### config.mk
export PLATFORM = ihp-sg13g2
export DESIGN_NAME = onehot_decoder_scan_flat
export DESIGN_NICKNAME = d
export VERILOG_FILES = /design/src/rtl/onehot_decoder_scan_if.sv /design/src/rtl/onehot_decoder_scan.sv /design/src/flat_wrapper.sv
export SDC_FILE = /design/constraint.sdc
export NUM_CORES = 1
export LEC_CHECK = 0
export ABC_AREA = 1
export BUFFER_PORTS_ARGS = -buffer_cell sg13g2_buf_2
export CAP_MARGIN = 15
export CORE_MARGIN = 35
export CORE_UTILIZATION = 45
export CTS_CLUSTER_DIAMETER = 200
export CTS_CLUSTER_SIZE = 6
export DETAILED_ROUTE_END_ITERATION = 7
export MAX_ROUTING_LAYER = Metal4
export PLACE_DENSITY = 0.68
export SYNTH_ARGS = -nofsm -noshare
export SYNTH_HDL_FRONTEND = slang
export SYNTH_SLANG_ARGS = --single-unit
### constraint.sdc
create_clock -name clk -period 1.4 [get_ports clk]
set_input_delay 0.07 -clock clk [delete_from_list [all_inputs] [get_ports clk]]
set_output_delay 0.07 -clock clk [all_outputs]
set_load 0.01 [all_outputs]
### src/rtl/onehot_decoder_scan_if.sv
// Select/scan bus for onehot_decoder_scan: control inputs toward the decoder,
// registered one-hot result and status back to the consumer.
interface onehot_decoder_scan_if #(
    parameter int IN_W    = 3,
    parameter int DWELL_W = 8
);
    localparam int OUT_W = 2**IN_W;

    logic               en;
    logic [1:0]         mode;
    logic [IN_W-1:0]    in_sel;
    logic               in_valid;
    logic [DWELL_W-1:0] dwell;
    logic [OUT_W-1:0]   out;
    logic               out_valid;
    logic [IN_W-1:0]    cur_idx;
    logic               wrap;

    modport master (
        output en, mode, in_sel, in_valid, dwell,
        input  out, out_valid, cur_idx, wrap
    );

    modport slave (
        input  en, mode, in_sel, in_valid, dwell,
        output out, out_valid, cur_idx, wrap
    );
endinterface

### src/rtl/onehot_decoder_scan.sv
// Binary-to-one-hot decoder with registered output, plus an up/down channel
// scan sequencer with programmable dwell and a hold mode.
module onehot_decoder_scan #(
    parameter int IN_W    = 3,
    parameter int DWELL_W = 8
) (
    input logic                  clk,
    input logic                  rst_n,
    onehot_decoder_scan_if.slave bus
);
    localparam int OUT_W = 2**IN_W;
    localparam logic [IN_W-1:0] IDX_MAX = IN_W'(OUT_W - 1);

    typedef enum logic [1:0] {IDLE, DIRECT, SCAN, HOLD} state_t;
    typedef enum logic [1:0] {M_DIRECT, M_SCAN_UP, M_SCAN_DN, M_HOLD} mode_t;

    state_t             st, st_n;
    logic               dn, dn_n;
    logic [DWELL_W-1:0] cnt, cnt_n;
    logic [IN_W-1:0]    idx, idx_n;
    logic               vld, vld_n;
    logic               wrap_q, wrap_n;
    logic [OUT_W-1:0]   out_q, out_n;
    logic               entry;

    always_ff @(posedge clk or negedge rst_n) begin
        if (!rst_n) begin
            st     <= IDLE;
            dn     <= 1'b0;
            cnt    <= '0;
            idx    <= '0;
            vld    <= 1'b0;
            wrap_q <= 1'b0;
            out_q  <= '0;
        end else begin
            st     <= st_n;
            dn     <= dn_n;
            cnt    <= cnt_n;
            idx    <= idx_n;
            vld    <= vld_n;
            wrap_q <= wrap_n;
            out_q  <= out_n;
        end
    end

    always_comb begin
        st_n   = st;
        dn_n   = dn;
        cnt_n  = cnt;
        idx_n  = idx;
        vld_n  = vld;
        wrap_n = 1'b0;
        entry  = 1'b0;
        if (!bus.en) begin
            st_n  = IDLE;
            vld_n = 1'b0;
            cnt_n = '0;
        end else begin
            case (mode_t'(bus.mode))
                M_DIRECT: begin
                    st_n = DIRECT;
                    if (bus.in_valid) begin
                        idx_n = bus.in_sel;
                        vld_n = 1'b1;
                    end
                end
                M_SCAN_UP, M_SCAN_DN: begin
                    st_n  = SCAN;
                    dn_n  = (bus.mode == M_SCAN_DN);
                    vld_n = 1'b1;
                    // Entering scan or reversing direction restarts the dwell
                    // from the current index without stepping.
                    entry = (st != SCAN) || (dn != dn_n);
                    if (entry) begin
                        cnt_n = '0;
                    end else if (cnt >= bus.dwell) begin
                        cnt_n = '0;
                        if (dn_n) begin
                            idx_n  = idx - IN_W'(1);
                            wrap_n = (idx == '0);
                        end else begin
                            idx_n  = idx + IN_W'(1);
                            wrap_n = (idx == IDX_MAX);
                        end
                    end else begin
                        cnt_n = cnt + DWELL_W'(1);
                    end
                end
                M_HOLD: st_n = HOLD;
                default: begin
                    st_n  = IDLE;
                    vld_n = 1'b0;
                    cnt_n = '0;
                end
            endcase
        end
        out_n = vld_n ? (OUT_W'(1) << idx_n) : '0;
    end

    assign bus.out       = out_q;
    assign bus.out_valid = vld;
    assign bus.cur_idx   = idx;
    assign bus.wrap      = wrap_q;
endmodule
### src/flat_wrapper.sv
// flat-port wrapper written by rule: the top's interface ports become plain ports
module onehot_decoder_scan_flat 
#(
    parameter int IN_W    = 3,
    parameter int DWELL_W = 8
)
  (clk, rst_n, bus_en, bus_mode, bus_in_sel, bus_in_valid, bus_dwell, bus_out, bus_out_valid, bus_cur_idx, bus_wrap);
  onehot_decoder_scan_if #(.IN_W(IN_W), .DWELL_W(DWELL_W)) bus_i ();
  input logic clk;
  input logic rst_n;
  input wire logic [$bits(bus_i.en)-1:0] bus_en;
  input wire logic [$bits(bus_i.mode)-1:0] bus_mode;
  input wire logic [$bits(bus_i.in_sel)-1:0] bus_in_sel;
  input wire logic [$bits(bus_i.in_valid)-1:0] bus_in_valid;
  input wire logic [$bits(bus_i.dwell)-1:0] bus_dwell;
  output wire logic [$bits(bus_i.out)-1:0] bus_out;
  output wire logic [$bits(bus_i.out_valid)-1:0] bus_out_valid;
  output wire logic [$bits(bus_i.cur_idx)-1:0] bus_cur_idx;
  output wire logic [$bits(bus_i.wrap)-1:0] bus_wrap;
  assign bus_i.en = bus_en;
  assign bus_i.mode = bus_mode;
  assign bus_i.in_sel = bus_in_sel;
  assign bus_i.in_valid = bus_in_valid;
  assign bus_i.dwell = bus_dwell;
  assign bus_out = bus_i.out;
  assign bus_out_valid = bus_i.out_valid;
  assign bus_cur_idx = bus_i.cur_idx;
  assign bus_wrap = bus_i.wrap;
  onehot_decoder_scan #(.IN_W(IN_W), .DWELL_W(DWELL_W)) u_core (.clk(clk), .rst_n(rst_n), .bus(bus_i));
endmodule
==> results of run 1 <==
-- power breakdown --
group	internal [mW]	switching, mW
sequential	1.01	0.0365
clock	0.132	0.138
combinational	0.111	0.149
-- routing by layer --
| metal | GRT usage | vias up | routed length [µm] |
|---|---|---|---|
| Metal1 | - | 635 | - |
| Metal3 | 0.0485 | 14 | 1920 |
| Metal5 | - | - | 0 |
| Metal4 | 0 | 0 | 38 |
| Metal2 | 0.0862 | 467 | 2880 |
-- flip-flops by register name, indices dropped and copies added (netlist names) --
register,flops
u_core.bus.out,8
u_core.cnt,8
u_core.bus.cur_idx,3
u_core.st,2
u_core.bus.out_valid,1
u_core.bus.wrap,1
u_core.dn,1
-- through the flow --
| step | total power, mW | cell area [µm²] | utilization |
|---|---|---|---|
| global route | 1.65 | 2840 | 0.577 |
| detailed placement | 1.31 | 2680 | 0.543 |
| floorplan | 1.20 | 2390 | - |
| global placement | 1.30 | 2680 | 0.543 |
| finish | 1.58 | 2840 | 0.577 |
| CTS | 1.58 | 2750 | 0.558 |
-- logic make-up after synthesis --
logic type | count (synthesis) | share of synthesized area
AOI/OAI and AO/OA | 23 | 0.0926
xor gates and xnor gates | 5 | 0.0304
buffers and inverters | 27 | 0.0661
DFF | 24 | 0.492
and+or+nand+nor | 84 | 0.318
-- what timing repair did --
item                                    4_1_cts  5_1_grt
gates resized for setup                       0       12
setup buffers                                 0        8
endpoints found under the setup margin        0        8
hold endpoints to repair                      0        0
-- cell type report --
cell class	instances	area, µm²
Fill cell	296	2090
Sequential cell	24	1180
Multi-Input combinational cell	112	1080
Timing Repair Buffer	41	350
Inverter	27	158
Clock buffer	5	72.6
-- synth_stat cells --
cell type / instances / area (µm²)
nor2_2: 5 / 54.4
dfrbpq_1: 24 / 1180
a22oi_1: 4 / 43.4
nand2_1: 12 / 87.1
nand4_1: 2 / 21.8
nor3_1: 5 / 45.4
nand2_2: 16 / 174
nor3_2: 1 / 16.3
xnor2_1: 5 / 72.6
a21oi_2: 1 / 14.5
a21oi_1: 12 / 109
nor2b_1: 2 / 18.1
nand3_1: 9 / 81.6
and3_1: 2 / 25.4
nor4_1: 1 / 10.9
o21ai_1: 6 / 54.4
and2_1: 1 / 9.07
nand2b_2: 1 / 14.5
inv_4: 1 / 10.9
nor2_1: 24 / 174
nand2b_1: 3 / 27.2
inv_2: 3 / 21.8
inv_1: 23 / 125
-- worst max-delay path by stage --
stage                        from                 to  slack [ps]  cells past startpoint
finish              u_core.cnt[3]  u_core.bus.out[4]          90                     16
global route        u_core.cnt[1]  u_core.bus.out[1]         -20                     16
CTS                 u_core.cnt[2]  u_core.bus.out[4]          60                     13
detailed placement  u_core.cnt[2]  u_core.bus.out[4]          90                     13
global placement    u_core.cnt[2]  u_core.bus.out[0]         110                     11
floorplan           u_core.cnt[2]  u_core.bus.out[4]         260                     13
==> flow_summary.yaml, run 1 <==
clocking:
  cts.sinks: 24
  clk_pin_slew_ps: 40
  cts_tree: "built"
  clockRootBuffer: "buf_4"
  clockBufferDepth: 2
  htree_levels: 2
  holdBufCountCts: 0
  cts_buffers: 5
  clk_latency_ps: 190
layout:
  final_common_cell: "buf_2"
  area_delta_synth_final_pct: 19.1
  mostFrequentLayoutCells: "buf_2, inv_1, nor2_1, nand2_2, dfrbpq_1"
  antenna-diode-count: 0
  instances_no_fill: 209
  drive_gt1_frac: 0.354
  fin_nets: 228
global_routing:
  grt_use_total: 0.0452
  overflow: 0
  grt_pass1_wl_um: 7340
  grt_max_degree: 9
  grt_antenna_before_repair: 0
  grt_pass1_vias: 1120
timing:
  fin_crit_ps: 1310
  drv_fanout: 0
  skew_ps: 3.73
  timing.setup.tns_ps: 0
  rsz0062_at_grt: "yes"
  timing.fmax_ghz: 0.762
  fin_ws_ps: 87.5
  final_hold_viol_count: 0
  slew_violations: 0
  worstMarginPinSlew_ps: 259
  fin_crit_sh: 0.938
  relSlewSlack: 0.897
  worst_hold_slack_ps: 114
  setup_viol: 0
pwr:
  powerDensity_nw_per_um2: 555
  vdd_drop_max_mv: 8.10
  leakage_nw: 140
yosys:
  yosysUniqueCellTypes: 23
  synth_area_per_cell_um2: 14.6
  syn_nets: 180
  syn_inst: 163
  ys_seq_elements: 24
  ys_warn_count: 1
  yosysSeqAreaShare: 0.492
  syn_area_um2: 2390
status:
  status: "finished, final reports clean"
critical_path:
  cpMostUsedCell: "nand2_2"
  slowest_stage: "dfrbpq_2"
  worst-path-buf-inv: 1
  critPathKind: "flip-flop to flip-flop"
  critPathMaxFanout: 5
  crit_family: "simple AND/OR/NAND/NOR gates"
  crit_required_ps: 1460
  arrival_ps: 1370
  worst_setup_path_end_kind: "flip-flop"
  crit_path_cell_trace: "nor2_2 -> nor2_2 -> nor2_2 -> nand2_2 -> nand2_2 -> nand2_2 -> nand2_2 -> nand2_2 -> nand2_2 -> nand2_2 -> nand3_1 -> nand2_2 -> nand2_2 -> nand2_2 -> buf_1 -> nor3_2"
  r2r_start: "u_core.cnt[3]"
  r2r.worst_path.cells: 16
  rrSetupSlack_ps: 90
  r2r-end: "u_core.bus.out[4]"
  max_stage_delay_ps: 190
  cp-start-kind: "flip-flop"
die:
  die_w_um: 143
  coreArea_um2: 4930
  fp.dieH_um: 143
  start_util: 0.484
  design.die.area_um2: 20400
  rows: 18
  io_pins: 30
  tap_cells: 0
place:
  dpl.cell_count: 196
  post-place-ws_ps: 87.4
  portBuffers: 29
  dp_hpwl_um: 3990
  gp_congestion: 0.610
detailed_routing:
  drc: 0
  drtAntennaViolNets: 0
  wl_um: 4840
  vias_per_cell: 5.34
  vias: 1116
  drtPass1Iterations: 4
  drt_iter0_drc: 47
  wire_per_inst_um: 23.1
flow_run:
  maxCapViolCount: 0
worst_hold_path:
  holdCritPathClass: "input port to async pin"
Power figures use the tool's default switching activity.
==> inputs of run 2 (changes only) <==
SETUP_SLACK_MARGIN = 0.5   (was not set)
==> run 2 against run 1 <==
Effect of this change: critical path type unchanged; sequential power barely moved; flip-flop and latch count did not move; wire length rose by 5.7%; global-route usage rose by 0.14 points; setup slack improved by 44 ps; register-to-register slack improved by 40 ps; non-clock buffer count rose by 2; worst hold slack got worse by 43 ps; utilization rose by 1.9 points.
==> flow_summary.yaml, run 2 (same netlist as run 1, synthesis figures left out) <==
place:
  dp_hpwl_um: 4030
  place_area_um2: 2690
  post-place-ws_ps: 138
  gp_congestion: 0.601
  portBuffers: 29
critical_path:
  r2r-end: "u_core.bus.out[4]"
  rrSetupSlack_ps: 130
  critPathKind: "flip-flop to flip-flop"
  arrival_ps: 1340
  critPathMaxFanout: 5
  worst_setup_path_end_kind: "flip-flop"
  crit_required_ps: 1470
  cp-start-kind: "flip-flop"
  r2r.worst_path.cells: 14
  r2r_start: "u_core.cnt[4]"
timing:
  skew_ps: 1.89
  rsz0062_at_grt: "yes"
  drv_fanout: 0
  final_hold_viol_count: 0
  setup_viol: 0
  slew_violations: 0
  fin_ws_ps: 132
  timing.setup.tns_ps: 0
  relSlewSlack: 0.902
  fin_crit_sh: 0.906
  fin_crit_ps: 1270
  worstMarginPinSlew_ps: 245
  timing.fmax_ghz: 0.788
die:
  io_pins: 30
  start_util: 0.484
  design.die.area_um2: 20400
  rows: 18
  coreArea_um2: 4930
  tap_cells: 0
  die_w_um: 143
  fp.dieH_um: 143
layout:
  mostFrequentLayoutCells: "buf_2, inv_1, dfrbpq_1, nand2_2, buf_1"
  fin_nets: 230
  fill_cells: 283
  fin_area_um2: 2940
  area_delta_synth_final_pct: 23.0
  multi_input_area_um2: 1120
  seq_area_um2: 1180
  antenna-diode-count: 0
  drive_gt1_frac: 0.388
  final_common_cell: "buf_2"
  final_util: 0.596
pwr:
  powerDensity_nw_per_um2: 553
  vdd_drop_max_mv: 5.14
  leakage_nw: 138
detailed_routing:
  wire_per_inst_um: 23.9
  drc: 0
  vias: 1179
  drtPass1Iterations: 4
  vias_per_cell: 5.51
  drt_iter0_drc: 58
  drtAntennaViolNets: 0
  wl_um: 5110
flow_run:
  maxCapViolCount: 0
clocking:
  clockBufferDepth: 2
  clk_pin_slew_ps: 50
  holdBufCountCts: 0
  cts_tree: "built"
  clockRootBuffer: "buf_4"
  cts_buffers: 5
  clk_latency_ps: 190
  cts.sinks: 24
  htree_levels: 2
global_routing:
  grt_pass1_wl_um: 7420
  grt_pass1_vias: 1172
  grt_antenna_before_repair: 0
  grt_max_degree: 9
  overflow: 0
  grt_use_total: 0.0466
status:
  status: "finished, final reports clean"
worst_hold_path:
  holdCritPathClass: "input port to async pin"
==> run 2: cell count changes in the layout (fill, tap and decap cells not counted), sizes merged <==
cell and delta:
buf +5
==> run 2: per-layer routing <==
metal	global-route usage	wire, µm
Metal2	0.0897	3000
Metal3	0.0493	1960
Metal4	0	156
Metal5	-	0
==> run 2: final cells by class <==
type / count / area share
clock buffers: 8 / 0.0321
inverters: 27 / 0.0556
multi-input cells: 112 / 0.382
flip-flops and latches: 24 / 0.403
repair buffers: 43 / 0.127
==> run 2: per-stage QoR <==
step,cells,power [mW],hold slack (ps)
2_1_floorplan,163,1.20,167
3_3_place_gp,196,1.30,263
3_5_place_dp,196,1.31,267
4_1_cts,212,1.62,63.3
5_1_grt,214,1.69,59.6
6_report,214,1.62,71.0
==> run 2: worst max path at each step <==
| stage | slack [ps] | from | to | cells after the start |
|---|---|---|---|---|
| floorplan | 280 | u_core.cnt[1] | u_core.bus.out[3] | 16 |
| global placement | 160 | u_core.cnt[3] | u_core.bus.out[1] | 16 |
| detailed placement | 140 | u_core.cnt[4] | u_core.bus.out[7] | 16 |
| CTS | 140 | u_core.cnt[4] | u_core.bus.out[2] | 16 |
| global route | 20 | u_core.cnt[2] | u_core.bus.out[4] | 13 |
| finish | 130 | u_core.cnt[4] | u_core.bus.out[4] | 14 |
==> run 2: worst max-delay path, cell delays in order (launching register included) <==
cell and delay (ps):
dfrbpq_2 200, inv_4 30, o21ai_1 110, nor2_2 50, nand2_2 40, nand2_2 40, nand2_2 40, nand2_2 50
nand2_2 60, nand3_1 100, nand2b_2 40, nand3_1 130, nand2_2 60, nand2_2 110, nor3_2 80
==> run 2: report_power, final <==
group          switching [mW]  internal (mW)  total, mW
logic                   0.163          0.112      0.275
clock network           0.148          0.156      0.303
registers              0.0342           1.01       1.05
==> run 2: timing repair <==
action / CTS / global route
setup endpoints to repair: 20 / 20
pin swaps: 4 / 5
resized for setup: 14 / 3
setup buffers: 8 / 2
==> inputs of run 3 (changes only) <==
CORE_UTILIZATION = 40   (was 45)
PLACE_DENSITY = not set   (was 0.68)
==> run 3 against run 2 <==
Effect of this change: cell area increased by 2.7%; critical path depth increased by 1; power rose by 2.3%; cell count increased by 2.8%; critical endpoint is now u_core.bus.out[1]; largest power group unchanged.
==> flow_summary.yaml, run 3 (same netlist as run 1, synthesis figures left out) <==
place:
  dp_hpwl_um: 4100
  place_area_um2: 2690
  post-place-ws_ps: 104
  portBuffers: 29
  gp_congestion: 0.619
die:
  fp.dieH_um: 147
  start_util: 0.433
  tap_cells: 0
  coreArea_um2: 5520
  die_w_um: 147
  io_pins: 30
  rows: 19
  design.die.area_um2: 21700
critical_path:
  arrival_ps: 1420
  r2r_start: "u_core.cnt[3]"
  critPathKind: "flip-flop to flip-flop"
  cp-start-kind: "flip-flop"
  worstSetupStartpoint: "u_core.cnt[3]"
  critPathMaxFanout: 5
  worst_setup_path_end_kind: "flip-flop"
  crit_required_ps: 1460
detailed_routing:
  wire_per_inst_um: 23.5
  drt_iter0_drc: 44
  drc: 0
  drtPass1Iterations: 4
  drtAntennaViolNets: 0
  wl_um: 5160
  vias_per_cell: 5.40
  vias: 1189
global_routing:
  overflow: 0
  grt_pass1_vias: 1216
  grt_use_total: 0.0446
  grt_pass1_wl_um: 7830
  grt_antenna_before_repair: 0
  grt_max_degree: 9
timing:
  worstMarginPinSlew_ps: 241
  rsz0062_at_grt: "yes"
  relSlewSlack: 0.904
  timing.setup.tns_ps: 0
  skew_ps: 9.83
  fin_crit_sh: 0.966
  final_hold_viol_count: 0
  timing.fmax_ghz: 0.740
  setup_viol: 0
  fin_crit_ps: 1350
  fin_ws_ps: 47.8
  drv_fanout: 0
  slew_violations: 0
clocking:
  cts_buffers: 5
  cts.sinks: 24
  holdBufCountCts: 0
  clockRootBuffer: "buf_4"
  htree_levels: 2
  cts_tree: "built"
  clk_pin_slew_ps: 50
  clockBufferDepth: 2
  clk_latency_ps: 190
layout:
  antenna-diode-count: 0
  final_common_cell: "buf_2"
  mostFrequentLayoutCells: "buf_2, inv_1, buf_1, dfrbpq_1, nand2_2"
  drive_gt1_frac: 0.414
  fin_area_um2: 3020
  fin_nets: 236
  fill_cells: 319
  area_delta_synth_final_pct: 26.4
  final_util: 0.547
pwr:
  powerDensity_nw_per_um2: 551
  leakage_nw: 170
  vdd_drop_max_mv: 10.9
worst_hold_path:
  holdCritPathClass: "input port to async pin"
flow_run:
  maxCapViolCount: 0
status:
  status: "finished, final reports clean"
==> run 3: stage by stage <==
stage	std cells	hold slack, ps	total power, mW
global route	220	107	1.74
floorplan	163	167	1.20
detailed placement	196	304	1.31
finish	220	110	1.66
global placement	196	297	1.31
CTS	213	110	1.64
==> run 3: area by class of cell <==
type / count / area [µm²] / area share
repair buffers: 49 / 430 / 0.143
multi-input cells: 112 / 1150 / 0.381
clock buffers: 8 / 94.3 / 0.0313
inverters: 27 / 160 / 0.0529
flip-flops and latches: 24 / 1180 / 0.393
==> run 3: critical path, stage by stage, from the launching register on <==
cell and delay [ps]:
dfrbpq_2 200, nor2_2 80, nor2_2 50, nor2_2 60, nand2_2 60, nand2_2 40, nand2_2 40, nand2_2 40
nand2_2 80, buf_1 90, nand3_1 40, nand2b_2 50, nand3_1 60, nand3_1 150, buf_2 130, nor2_2 60
==> run 3: final timing paths <==
kind                                      to  slack [ps]  cells after the start
max                        u_core.bus.out[1]          50                     15
min                        u_core.bus.out[3]         110                      1
max reg2reg                u_core.bus.out[1]          50                     15
min reg2reg                    u_core.cnt[7]         310                      2
max in group asynchronous      u_core.cnt[2]         970                      2
min in group clk                u_core.st[1]         150                      3
==> run 3: timing repair <==
item	4_1_cts	5_1_grt
gates resized for setup	9	14
gates cloned	0	0
setup endpoints to repair	20	20
pin swaps	3	7
setup buffers	9	7
==> run 3: per-layer routing <==
metal   up-vias  wire length (µm)  global-route usage
Metal3       17              2090              0.0497
Metal5        -                 0                   -
Metal1      656                 -                   -
Metal2      516              2980              0.0826
Metal4        0                87                   0
==> run 3: report_power, final <==
part	internal [mW]	switching [mW]
clock network	0.156	0.149
registers	1.01	0.0305
logic	0.133	0.181
total	1.30	0.360
